File: src/rtl/param_seq_alu.sv
// Sequential ALU: single-cycle arithmetic/logic ops plus a WIDTH-cycle
// shift-add unsigned multiplier, with registered result and flags.
module param_seq_alu #(
  parameter int WIDTH = 16,
  parameter int CNTW  = $clog2(WIDTH) + 1
) (
  input  logic             clk,
  input  logic             rst,
  input  logic             start,
  input  logic [WIDTH-1:0] inA,
  input  logic [WIDTH-1:0] inB,
  input  logic             inc,
  input  logic [2:0]       opc,
  output logic             busy,
  output logic             done,
  output logic [WIDTH-1:0] w,
  output logic             zer,
  output logic             neg,
  output logic             cout
);

  typedef enum logic {
    S_IDLE,
    S_MUL
  } state_t;

  localparam logic [2:0] OP_MUL = 3'b110;

  state_t state;
  state_t state_nxt;

  logic [CNTW-1:0]    cnt;
  logic [2*WIDTH-1:0] acc;
  logic [2*WIDTH-1:0] mcd;
  logic [2*WIDTH-1:0] acc_nxt;
  logic [WIDTH-1:0]   mpl;

  logic             accept;
  logic             last;
  logic [WIDTH:0]   sum;
  logic [WIDTH:0]   dif;
  logic [WIDTH-1:0] res;
  logic             res_c;

  assign busy    = (state == S_MUL);
  assign accept  = start && (state == S_IDLE);
  assign last    = (state == S_MUL) && (cnt == CNTW'(WIDTH - 1));
  assign acc_nxt = mpl[0] ? acc + mcd : acc;

  assign sum = {1'b0, inA} + {1'b0, inB} + {{WIDTH{1'b0}}, inc};
  assign dif = {1'b0, inA} - {1'b0, inB} - {{WIDTH{1'b0}}, inc};

  always_comb begin
    res   = '0;
    res_c = 1'b0;
    unique case (opc)
      3'b000: begin
        res   = sum[WIDTH-1:0];
        res_c = sum[WIDTH];
      end
      3'b001: begin
        res   = dif[WIDTH-1:0];
        res_c = dif[WIDTH];
      end
      3'b010: res = inA & inB;
      3'b011: res = inA | inB;
      3'b100: res = inA ^ inB;
      3'b101: begin
        res   = {inA[WIDTH-2:0], inc};
        res_c = inA[WIDTH-1];
      end
      3'b110: res = '0;
      3'b111: res = {{(WIDTH-1){1'b0}}, $signed(inA) < $signed(inB)};
    endcase
  end

  always_comb begin
    state_nxt = state;
    unique case (state)
      S_IDLE: if (accept && opc == OP_MUL) state_nxt = S_MUL;
      S_MUL:  if (last) state_nxt = S_IDLE;
    endcase
  end

  always_ff @(posedge clk) begin
    if (rst) state <= S_IDLE;
    else     state <= state_nxt;
  end

  always_ff @(posedge clk) begin
    if (rst) begin
      w    <= '0;
      zer  <= 1'b1;
      neg  <= 1'b0;
      cout <= 1'b0;
      done <= 1'b0;
      cnt  <= '0;
      acc  <= '0;
      mcd  <= '0;
      mpl  <= '0;
    end else begin
      done <= 1'b0;
      if (accept) begin
        if (opc == OP_MUL) begin
          acc <= '0;
          cnt <= '0;
          mcd <= {{WIDTH{1'b0}}, inA};
          mpl <= inB;
        end else begin
          w    <= res;
          zer  <= (res == '0);
          neg  <= res[WIDTH-1];
          cout <= res_c;
          done <= 1'b1;
        end
      end else if (state == S_MUL) begin
        acc <= acc_nxt;
        mcd <= mcd << 1;
        mpl <= mpl >> 1;
        cnt <= cnt + CNTW'(1);
        // final iteration: publish product straight from the adder
        if (last) begin
          w    <= acc_nxt[WIDTH-1:0];
          zer  <= (acc_nxt[WIDTH-1:0] == '0);
          neg  <= acc_nxt[WIDTH-1];
          cout <= |acc_nxt[2*WIDTH-1:WIDTH];
          done <= 1'b1;
        end
      end
    end
  end

endmodule

File: config.mk
export PLATFORM = asap7
export DESIGN_NAME = param_seq_alu
export DESIGN_NICKNAME = d
export VERILOG_FILES = /design/src/rtl/param_seq_alu.sv
export SDC_FILE = /design/constraint.sdc
export NUM_CORES = 1
export LEC_CHECK = 0
export BUFFER_PORTS_ARGS = -buffer_cell BUFx4_ASAP7_75t_R
export CORE_UTILIZATION = 40
export CORNER = BC
export DETAILED_ROUTE_END_ITERATION = 12
export GPL_ROUTABILITY_DRIVEN = 0
export PLACE_DENSITY = 0.57
export SLEW_MARGIN = 20
export SYNTH_ARGS = -nofsm -noshare
export SYNTH_HDL_FRONTEND = slang
export SYNTH_SLANG_ARGS = --single-unit
File: constraint.sdc
# times in ps, capacitances in fF
create_clock -name clk -period 1033 [get_ports clk]
set_input_delay 0 -clock clk [delete_from_list [all_inputs] [get_ports clk]]
set_output_delay 0 -clock clk [all_outputs]
set_load 0.5 [all_outputs]
**Yosys cells after proc, flatten, opt, wreduce, memory -nomap -nowiden**

Cells that the tools add are included.
W data, S select, Z words.

- Add/subtract/negate cells: 6
- $lt $le $gt $ge: 1
- Equality and inequality tests: 10
- Muxes and demuxes: 38
- Bitwise logic cells: 4
- Reduce and logical (&&, ||, !) cells: 11

Operators with widths:

| kind | number |
|---|---|
| $mux W32 | 7 |
| $pmux W16 S8 | 1 |
| $mux W16 | 7 |
| $add A32 B32 Y32 | 1 |
| $logic_not A16 Y1 | 2 |
| $mux W1 | 18 |
| $add A16 B16 Y17 | 1 |
| $add A17 B1 Y17 | 1 |
| $sub A16 B16 Y17 | 1 |
| $sub A17 B1 Y17 | 1 |
| $and A16 B16 Y16 | 1 |
| $lt A16 B16 Y1 | 1 |
| $or A16 B16 Y16 | 1 |
| $reduce_or A16 Y1 | 1 |
| $xor A16 B16 Y16 | 1 |
| $mux W5 | 3 |
| $eq A3 B3 Y1 const B | 4 |
| $eq A3 B2 Y1 const B | 2 |
| $add A5 B1 Y5 const B | 1 |
| $eq A5 B4 Y1 const B | 1 |
| $reduce_bool A2 Y1 | 2 |
| $eq A3 B1 Y1 const B | 1 |
| $logic_and A1 B1 Y1 | 3 |
| $logic_not A3 Y1 | 1 |
| 7 further kinds | 7 |

- Register bits after elaboration: 106
- Bits of input ports: 39
- Output and inout bits: 21

**Longest topological paths before layout**

Gate-level depths: netlist (run 1).

- Depth after elaboration: 6
- Gate-level depth with buffers: 14

**Worst setup path after synthesis (run 1)**

OpenSTA, ideal clock, no wires.

- Path type: reg-to-reg
- Start: reg mcd[1]
- End: reg cout
- Library setup time: 15.3 ps
- Arrival: 328.5 ps
- Path slack: 689.2 ps
- Stages on the path, launching flop included: 14
- Path buffers: 0
- Cells stage by stage: DFFHQNx1 > INVx1 > FAx1 > MAJx2 > MAJx2 > OA21x2 > OA21x2 > OR4x1 > AND4x1 > OR5x1 > OA211x2 > AND5x1 > AND5x1 > OAI21x1

- Longest elaborated chain between the ends: 6

Ends and longest elaborated chain:

| what | line | RTL |
|---|---|---|
| from (decl) | 34 | `logic [2*WIDTH-1:0] mcd;` |
| from (signal assigned) | 107 | `mcd <= {{WIDTH{1'b0}}, inA};` |
| from (signal assigned) | 118 | `mcd <= mcd << 1;` |
| $add A32 B32 Y32 | 48 | `assign acc_nxt = mpl[0] ? acc + mcd : acc;` |
| $mux W32 | 48 |  |
| $reduce_or A16 Y1 | 126 | `cout <= \|acc_nxt[2*WIDTH-1:WIDTH];` |
| $mux W1 | 122 | `if (last) begin` |
| $mux W1 | 116 | `end else if (state == S_MUL) begin` |
| $mux W1 | 103 | `if (accept) begin` |
| to (signal assigned) | 113 | `cout <= res_c;` |
| to (signal assigned) | 126 |  |
| to (decl) | 19 | `output logic cout` |

No other way between the ends. The select of a mux whose other input is x is not followed.
A chain may end at the register's enable or synchronous reset.

**Final worst setup path (run 1)**

- Start: reg state (netlist: busy)
- End: reg mpl[11]

- Longest elaborated chain between the ends: 4
- Elaborated cells between the ends (all ways): 6
- Those cells by class: 1 x eq/ne; 1 x mux; 1 x bitwise; 3 x reduce/logical

Ends and longest elaborated chain:

| what | line | RTL |
|---|---|---|
| from (decl) | 29 | `state_t state;` |
| from (signal assigned) | 87 | `else state <= state_nxt;` |
| $not A1 Y1 | -- |  |
| $logic_and A1 B1 Y1 | 46 | `assign accept = start && (state == S_IDLE);` |
| $ne A2 B1 Y1 (no source line) / $reduce_bool A2 Y1 (equally long branches) | -- |  |
| $reduce_and A2 Y1 (no source line) | -- |  |
| to (signal assigned) | 108 | `mpl <= inB;` |
| to (signal assigned) | 119 | `mpl <= mpl >> 1;` |
| to (decl) | 36 | `logic [WIDTH-1:0] mpl;` |

Several ways; a longest one is shown, not always the timed one.

==> results of run 1 <==
==> timing repair <==
action,in CTS,in global routing
hold endpoints to repair,56,0
hold buffers,53,0
gates resized for setup,0,0
==> worst max-delay path, stage by stage (launching register included) <==
cell and delay (ps):
DFFHQNx2 91, AND2x2 74, AND2x2 73, NOR2x1 41, BUFx12 31, BUFx10 24, AOI211x1 15, BUFx2 18
==> Yosys cell counts, drive strengths merged <==
cell    number
OR5          5
OA22         6
AOI22        2
NAND2      103
AO211        2
AND3        29
OR2         35
OAI22       20
AO32         6
NOR3         2
INV        103
MAJ         58
XOR2        54
OR3         64
AOI21       21
AO222        3
AOI221       5
AO21        94
AO221       15
FA           5
OAI21       25
OA211       68
BUF        128
NAND3        5
AND2        80
OR4         13
AOI211      54
NOR2        57
AND5        11
OA21        79
OA222        1
AND4        12
AO22        18
DFFHQN     105
AO31         2
XNOR2       76
OA31         3
==> layout make-up <==
cell class / instances / area [um^2] / share of cell area [%]
Timing Repair Buffer: 121 / 11.3 / 6.56
Sequential cell: 105 / 30.6 / 17.8
Inverter: 103 / 4.55 / 2.64
Multi-Input combinational cell: 1033 / 119 / 69.2
Clock buffer: 13 / 1.82 / 1.06
Clock inverter: 3 / 0.510 / 0.296
Tap cell: 148 / 4.32 / 2.50
==> power groups by stage <==
stage | Sequential [mW] | Combinational [mW] | Clock [mW]
detailed placement | 0.174 | 0.143 | 0
global route | 0.168 | 0.154 | 0.111
finish | 0.168 | 0.148 | 0.106
floorplan | 0.169 | 0.129 | 0
global placement | 0.174 | 0.142 | 0
CTS | 0.168 | 0.147 | 0.107
==> sequential cells by signal, indices dropped and copies added (netlist names) <==
name and flops:
acc 32, mpl 16, cnt 5, zer 1
cout 1, w 15, mcd 32, done 1
neg 1, busy 1
==> per-layer routing <==
layer | share of wire (%) | track usage (%) | vias to the layer above
M1 | - | - | 4787
M2 | 43 | 22.2 | 6905
M3 | 50 | 18.7 | 483
M4 | 5.4 | 1.15 | 56
M5 | 1.5 | 1.52 | 0
M6 | 0 | 0 | 0
M7 | 0 | 0 | -
==> final timing paths <==
check              start  endpoint  cells past startpoint
setup / recovery    busy   mpl[11]                      7
hold / removal       rst   mpl[10]                      3
setup reg to reg    busy   mpl[11]                      7
hold reg to reg   mpl[2]    mpl[2]                      1
==> through the flow <==
step / utilization [%] / cell area [um^2]
after floorplan: - / 164
after global placement: 40.9 / 165
after detailed placement: 40.9 / 165
after CTS: 42.4 / 171
after global routing: 42.7 / 172
final: 42.7 / 172
==> cell families (layout without fill, tap and decap cells) <==
logic type	Yosys count	in the layout	synth area share, %
adder cells (fa/ha/maj)	63	63	5.25
XOR/XNOR	130	130	12.7
AO/OA/AOI/OAI	424	424	31.4
flip-flops	105	105	18.6
AND/OR/NAND/NOR	416	416	23.1
buffers and inverters	231	240	8.84
==> flow_summary.ini, run 1 <==
[place]
hpwl_um = 2750
dp_cells = 1451
place_ws_ps = 550
port_buffers = 59

[floorplan]
die_w_um = 22.3
initial_core_util_pct = 40.7
ios = 60
fp.coreArea_um2 = 404
die_y_um = 22.3
rows = 74
dieArea_um2 = 496

[global_routing]
grt_usage_pct = 9.04
grt_pass1_wl_um = 5850
grt_pass1_vias = 11000
grt_max_degree = 51
overflow = 0

[drt]
vias = 12200
wl_per_cell_um = 2.48
m4_length_um = 206
firstDrtPassIters = 4
remaining_drc_errors = 0
drt_iter0_drc = 257
m2_length_um = 1620
antenna_left = 0
wl_m3_um = 1900
routed_wl_um = 3790
viasPerCell = 8.02

[layout]
instances_no_fill = 1526
finalNetCount = 1417
layout_commonest_cell = DFFHQNx1
final_cell_mix = DFFHQNx1 (104), NAND2x1 (103), INVx1 (100)
drive_gt1_share_pct = 43.9
fillers = 2122
diodes = 0
area_growth_pct = 4.87

[timing]
setup_viol = 0
finalCritPeriodShare_pct = 38.2
grt_setup_unrepaired = false
fin_setup_tns_ps = 0
max_freq_mhz = 2540
maxSlewViolCount = 0
hold_violations = 0
period_minus_slack_ps = 394
setup_ws_ps = 639
clock_skew_ps = 4.74
hold-worst-slack_ps = 3.83
worst_slew_pin_slew_ps = 189
relSlewSlack_pct = 41.1

[clock_network]
cts.path.max_buffers = 2
root_buffer = BUFx4
htreeDepth = 3
cts_buffers = 9
cts_tree = done
clk_latency_ps = 53
path_clk_slew_ps = 26
cts_setup_buffers = 0
cts.sinks = 105

[power_and_ir_drop]
power_uw = 422
switching_share_pct = 32.5
clkPwrFrac_pct = 25.1
seq_power_share_pct = 39.8
switchingPower_uw = 137
vdd_drop_max_mv = 0.825
p_leak_nw = 116
powerDensity_nw_per_um2 = 2450
power_frac_comb_pct = 35.2
p_int_uw = 285

[status]
outcome = finished clean

[synthesis]
ys_ff_latch = 105
synth_top_area_cell = DFFHQNx1
synthDistinctLibCells = 47
yosys-top-cells-area = DFFHQNx1 (19%), XNOR2x2 (7.2%), AOI211x1 (5.7%)
synth.yosys.warnings = 1
avgSynthCellArea_um2 = 0.120
synthDominantCellAreaShare_pct = 18.6
syn-num-nets = 1413
yosysSeqAreaShare_pct = 18.6
syn_area_um2 = 164
syn_inst = 1369

[critical_path]
r2r_slack_ps = 639
arrival_ps = 447
worstPathRequired_ps = 1086
cp-end-kind = flip-flop
start_kind = flip-flop
cp_max_fo = 42
crit_type = reg2reg

[flow_run]
cap_violations = 0

[worst_hold_path]
hold_class = in2reg
(Power assumes the default switching activity.)
==> run 2, diff against run 1 <==
clock period = 370 ps   (was 1033 ps; I/O delays follow)
==> flow_summary.ini, run 2 (synthesized netlist as in run 1, its figures left out) <==
[timing]
clock_skew_ps = 5.09
fin_setup_tns_ps = 0
max_freq_mhz = 2810
maxSlewViolCount = 0
relSlewSlack_pct = 27.8
period_minus_slack_ps = 356
hold_violations = 0
grt_setup_unrepaired = false
worst_slew_pin_slew_ps = 231
setup_viol = 0
finalCritPeriodShare_pct = 96.3

[critical_path]
cp_slowest_stage_delay_ps = 49
critPathSlowestCell = DFFHQNx1
crit_family = simple AND/OR/NAND/NOR gates
cp_max_fo = 6
path_buf_inv = 0
crit_path_cell_trace = NOR2x1 -> FAx1 -> MAJx2 -> MAJx2 -> OA21x2 -> OA21x2 -> OR4x1 -> AO21x1 -> OA211x2 -> OR4x1 -> AND5x1 -> AND5x1 -> OAI21x1
cp-end-kind = flip-flop
start_kind = flip-flop
worstPathRequired_ps = 413
arrival_ps = 400
crit_type = reg2reg

[power_and_ir_drop]
power_mw = 1.14
vdd_drop_max_mv = 2.21
p_leak_nw = 117
powerDensity_nw_per_um2 = 6590

[floorplan]
die_w_um = 22.3
dieArea_um2 = 496
fp.coreArea_um2 = 404
rows = 74
die_y_um = 22.3
ios = 60
initial_core_util_pct = 40.7

[drt]
routed_wl_um = 3900
viasPerCell = 8.07
m2_length_um = 1590
drt_iter0_drc = 319
firstDrtPassIters = 4
antenna_left = 0
m4_length_um = 222
vias = 12400
wl_m3_um = 2020
routed.top_layer = M5
remaining_drc_errors = 0
wl_per_cell_um = 2.54

[global_routing]
overflow = 0
grt_max_degree = 77
grt_pass1_vias = 11200
grt_pass1_wl_um = 6030
grt_usage_pct = 9.33

[clock_network]
cts_buffers = 9
cts.path.max_buffers = 2
cts.sinks = 105
path_clk_slew_ps = 26
cts_setup_buffers = 0
htreeDepth = 3
cts_tree = done
root_buffer = BUFx4
clk_latency_ps = 53

[layout]
diodes = 0
layout_commonest_cell = DFFHQNx1
final_core_util_pct = 42.8
top_regs = acc (32), mcd (32), mpl (16)
finalNetCount = 1429
final_cell_mix = DFFHQNx1 (104), NAND2x1 (103), INVx1 (100)
drive_gt1_share_pct = 44.3
area_growth_pct = 5.07
final_area_um2 = 173

[status]
outcome = finished clean

[place]
hpwl_um = 2870
placed_area_um2 = 168
port_buffers = 59

[flow_run]
cap_violations = 0

[worst_hold_path]
hold_class = in2reg
run 2: cell count changes in the layout (fill, tap and decap cells not counted), sizes merged:
cell / delta
INV: +1
BUF: +10
run 2: power by group:
part | internal [mW] | leakage [nW] | switching, mW
logic | 0.215 | 98.1 | 0.206
registers | 0.446 | 17.2 | 0.0155
clock network | 0.0934 | 1.34 | 0.162
total | 0.754 | 117 | 0.384
run 2: metal layers:
| metal | vias to the layer above | global-route usage (%) |
|---|---|---|
| M7 | - | 0 |
| M6 | 0 | 0 |
| M5 | 0 | 1.59 |
| M4 | 56 | 1.29 |
| M3 | 539 | 19.9 |
| M2 | 7004 | 22.1 |
| M1 | 4810 | - |
run 2: area by class of cell:
class / instances / area [um^2]
inverters: 103 / 4.55
clock buffers: 11 / 1.27
fillers: 2121 / 231
well taps: 148 / 4.32
clock inverters: 4 / 0.642
repair buffers: 133 / 12.1
multi-input cells: 1033 / 119
flip-flops and latches: 105 / 30.6
run 2: path summary, 6_finish.rpt:
| check | start | end | slack (ps) | depth (start not counted) |
|---|---|---|---|---|
| worst max register to register | acc[0] | cout | 14 | 13 |
| worst min register to register | mpl[1] | mpl[1] | 41 | 1 |
| worst max-delay path | acc[0] | cout | 14 | 13 |
| worst min-delay path | inB[11] | mpl[11] | 3 | 5 |
run 2: what timing repair did:
item	4_1_cts	5_1_grt
resized for setup	0	0
hold buffers	41	0
endpoints found under the hold margin	48	0
run 2: metrics by stage:
| stage | hold slack [ps] | instances | setup slack, ps |
|---|---|---|---|
| CTS | 0.0817 | 1537 | 13.5 |
| global placement | 30.6 | 1481 | 17.1 |
| floorplan | 5.17 | 1369 | 26.2 |
| global route | 2.68 | 1537 | 3.17 |
| finish | 3.14 | 1537 | 13.7 |
| detailed placement | 30.6 | 1481 | 14.6 |
run 2: worst reg2reg max path: stages, from the launching register on:
cell and delay (ps):
DFFHQNx1 49, NOR2x1 14, FAx1 22, MAJx2 25, MAJx2 21, OA21x2 22
OA21x2 22, OR4x1 39, AO21x1 31, OA211x2 31, OR4x1 25, AND5x1 17
AND5x1 20, OAI21x1 9
==> run 3, diff against run 2 <==
PLACE_DENSITY = 0.59   (was 0.57)
clock period = 310 ps   (was 370 ps; I/O delays follow)
==> flow_summary.ini, run 3 (synthesized netlist as in run 1, its figures left out) <==
[status]
outcome = complete, but fails checks
violations = setup timing

[drt]
remaining_drc_errors = 0
firstDrtPassIters = 4
wl_per_cell_um = 2.36
viasPerCell = 7.72
routed_wl_um = 3940
antenna_left = 0
drt_iter0_drc = 260
vias = 12900

[floorplan]
die_w_um = 22.3
initial_core_util_pct = 40.7
ios = 60
die_y_um = 22.3
dieArea_um2 = 496
fp.coreArea_um2 = 404
rows = 74

[critical_path]
arrival_ps = 373
start_kind = flip-flop
cp_max_fo = 6
cp-end-kind = flip-flop
crit_type = reg2reg
r2r_slack_ps = -19
reg2reg_depth = 13
worstPathRequired_ps = 355

[timing]
maxSlewViolCount = 0
hold-worst-slack_ps = 1.86
relSlewSlack_pct = 63.0
finalCritPeriodShare_pct = 106
hold_violations = 0
worst_slew_pin_slew_ps = 118
setup_viol = 4
clock_skew_ps = 5.84
setup_ws_ps = -18.5
period_minus_slack_ps = 329
grt_setup_unrepaired = true
max_freq_mhz = 3040

[power_and_ir_drop]
powerDensity_nw_per_um2 = 7570
p_leak_nw = 134
power_mw = 1.40
vdd_drop_max_mv = 2.68

[clock_network]
cts_buffers = 9
cts_tree = done
path_clk_slew_ps = 33
htreeDepth = 3
cts.path.max_buffers = 2
root_buffer = BUFx4
cts.sinks = 105
clk_latency_ps = 55

[layout]
final_cell_mix = BUFx3 (163), NAND2x1 (103), DFFHQNx1 (102)
drive_gt1_share_pct = 49.8
top_regs = acc (32), mcd (32), mpl (16)
diodes = 0
layout_commonest_cell = BUFx3
area_growth_pct = 12.7
final_area_um2 = 185
finalNetCount = 1562
instances_no_fill = 1671

[place]
placed_area_um2 = 179
place_ws_ps = -34.9
hpwl_um = 2980
port_buffers = 59
dp_cells = 1607

[global_routing]
grt_usage_pct = 9.47
grt_pass1_vias = 11800
grt_pass1_wl_um = 6150
overflow = 0
grt_max_degree = 43

[worst_hold_path]
hold_depth = 5
hold_class = in2reg

[flow_run]
cap_violations = 0
run 3: repair_timing:
action                     in CTS  in global routing
setup endpoints to repair       6                  9
hold endpoints to repair       50                  0
setup buffers                   3                  4
resized for setup               6                  1
hold buffers                   41                  0
pin swaps                      12                  8
run 3: through the flow:
step,TNS (ps),util (%)
6_report,-38.1,45.9
5_1_grt,-89.7,45.9
4_1_cts,-38.8,45.8
3_5_place_dp,-179,44.3
3_3_place_gp,-154,44.3
2_1_floorplan,-52.7,-
run 3: report_power, final:
| group | internal (mW) | switching (mW) |
|---|---|---|
| registers | 0.533 | 0.0167 |
| clock network | 0.0952 | 0.219 |
| logic | 0.285 | 0.253 |
| total | 0.912 | 0.489 |
run 3: cell type report:
class                   count  area, um^2
inverters                 103        4.58
clock inverters             7        1.49
multi-input cells        1033         120
repair buffers            266        23.7
fillers                  2105         218
clock buffers               9       0.919
well taps                 148        4.32
flip-flops and latches    105        30.7
run 3: worst paths after layout:
| path | endpoint | start |
|---|---|---|
| setup reg to reg | cout | mcd[0] |
| hold reg to reg | mpl[1] | mpl[1] |
| setup / recovery | cout | mcd[0] |
| hold / removal | mpl[12] | inB[12] |
run 3: worst max-delay path: stages (launching register included):
cell      delay (ps)
DFFHQNx1          43
NOR2x1            13
FAx1              20
MAJx2             25
MAJx2             21
OA21x2            18
OA21x2            20
OR4x2             37
AO21x2            23
OA211x2           26
OR4x1             26
AND5x1            18
AND5x1            21
OAI21x1            9
run 3: routing by layer:
metal | vias up | wire [um] | track usage [%]
M5 | 0 | 56 | 1.46
M6 | 0 | 0 | 0
M7 | - | 0 | 0
M1 | 5079 | - | -
M3 | 505 | 2090 | 20.6
M2 | 7269 | 1580 | 22.1
M4 | 54 | 218 | 1.30
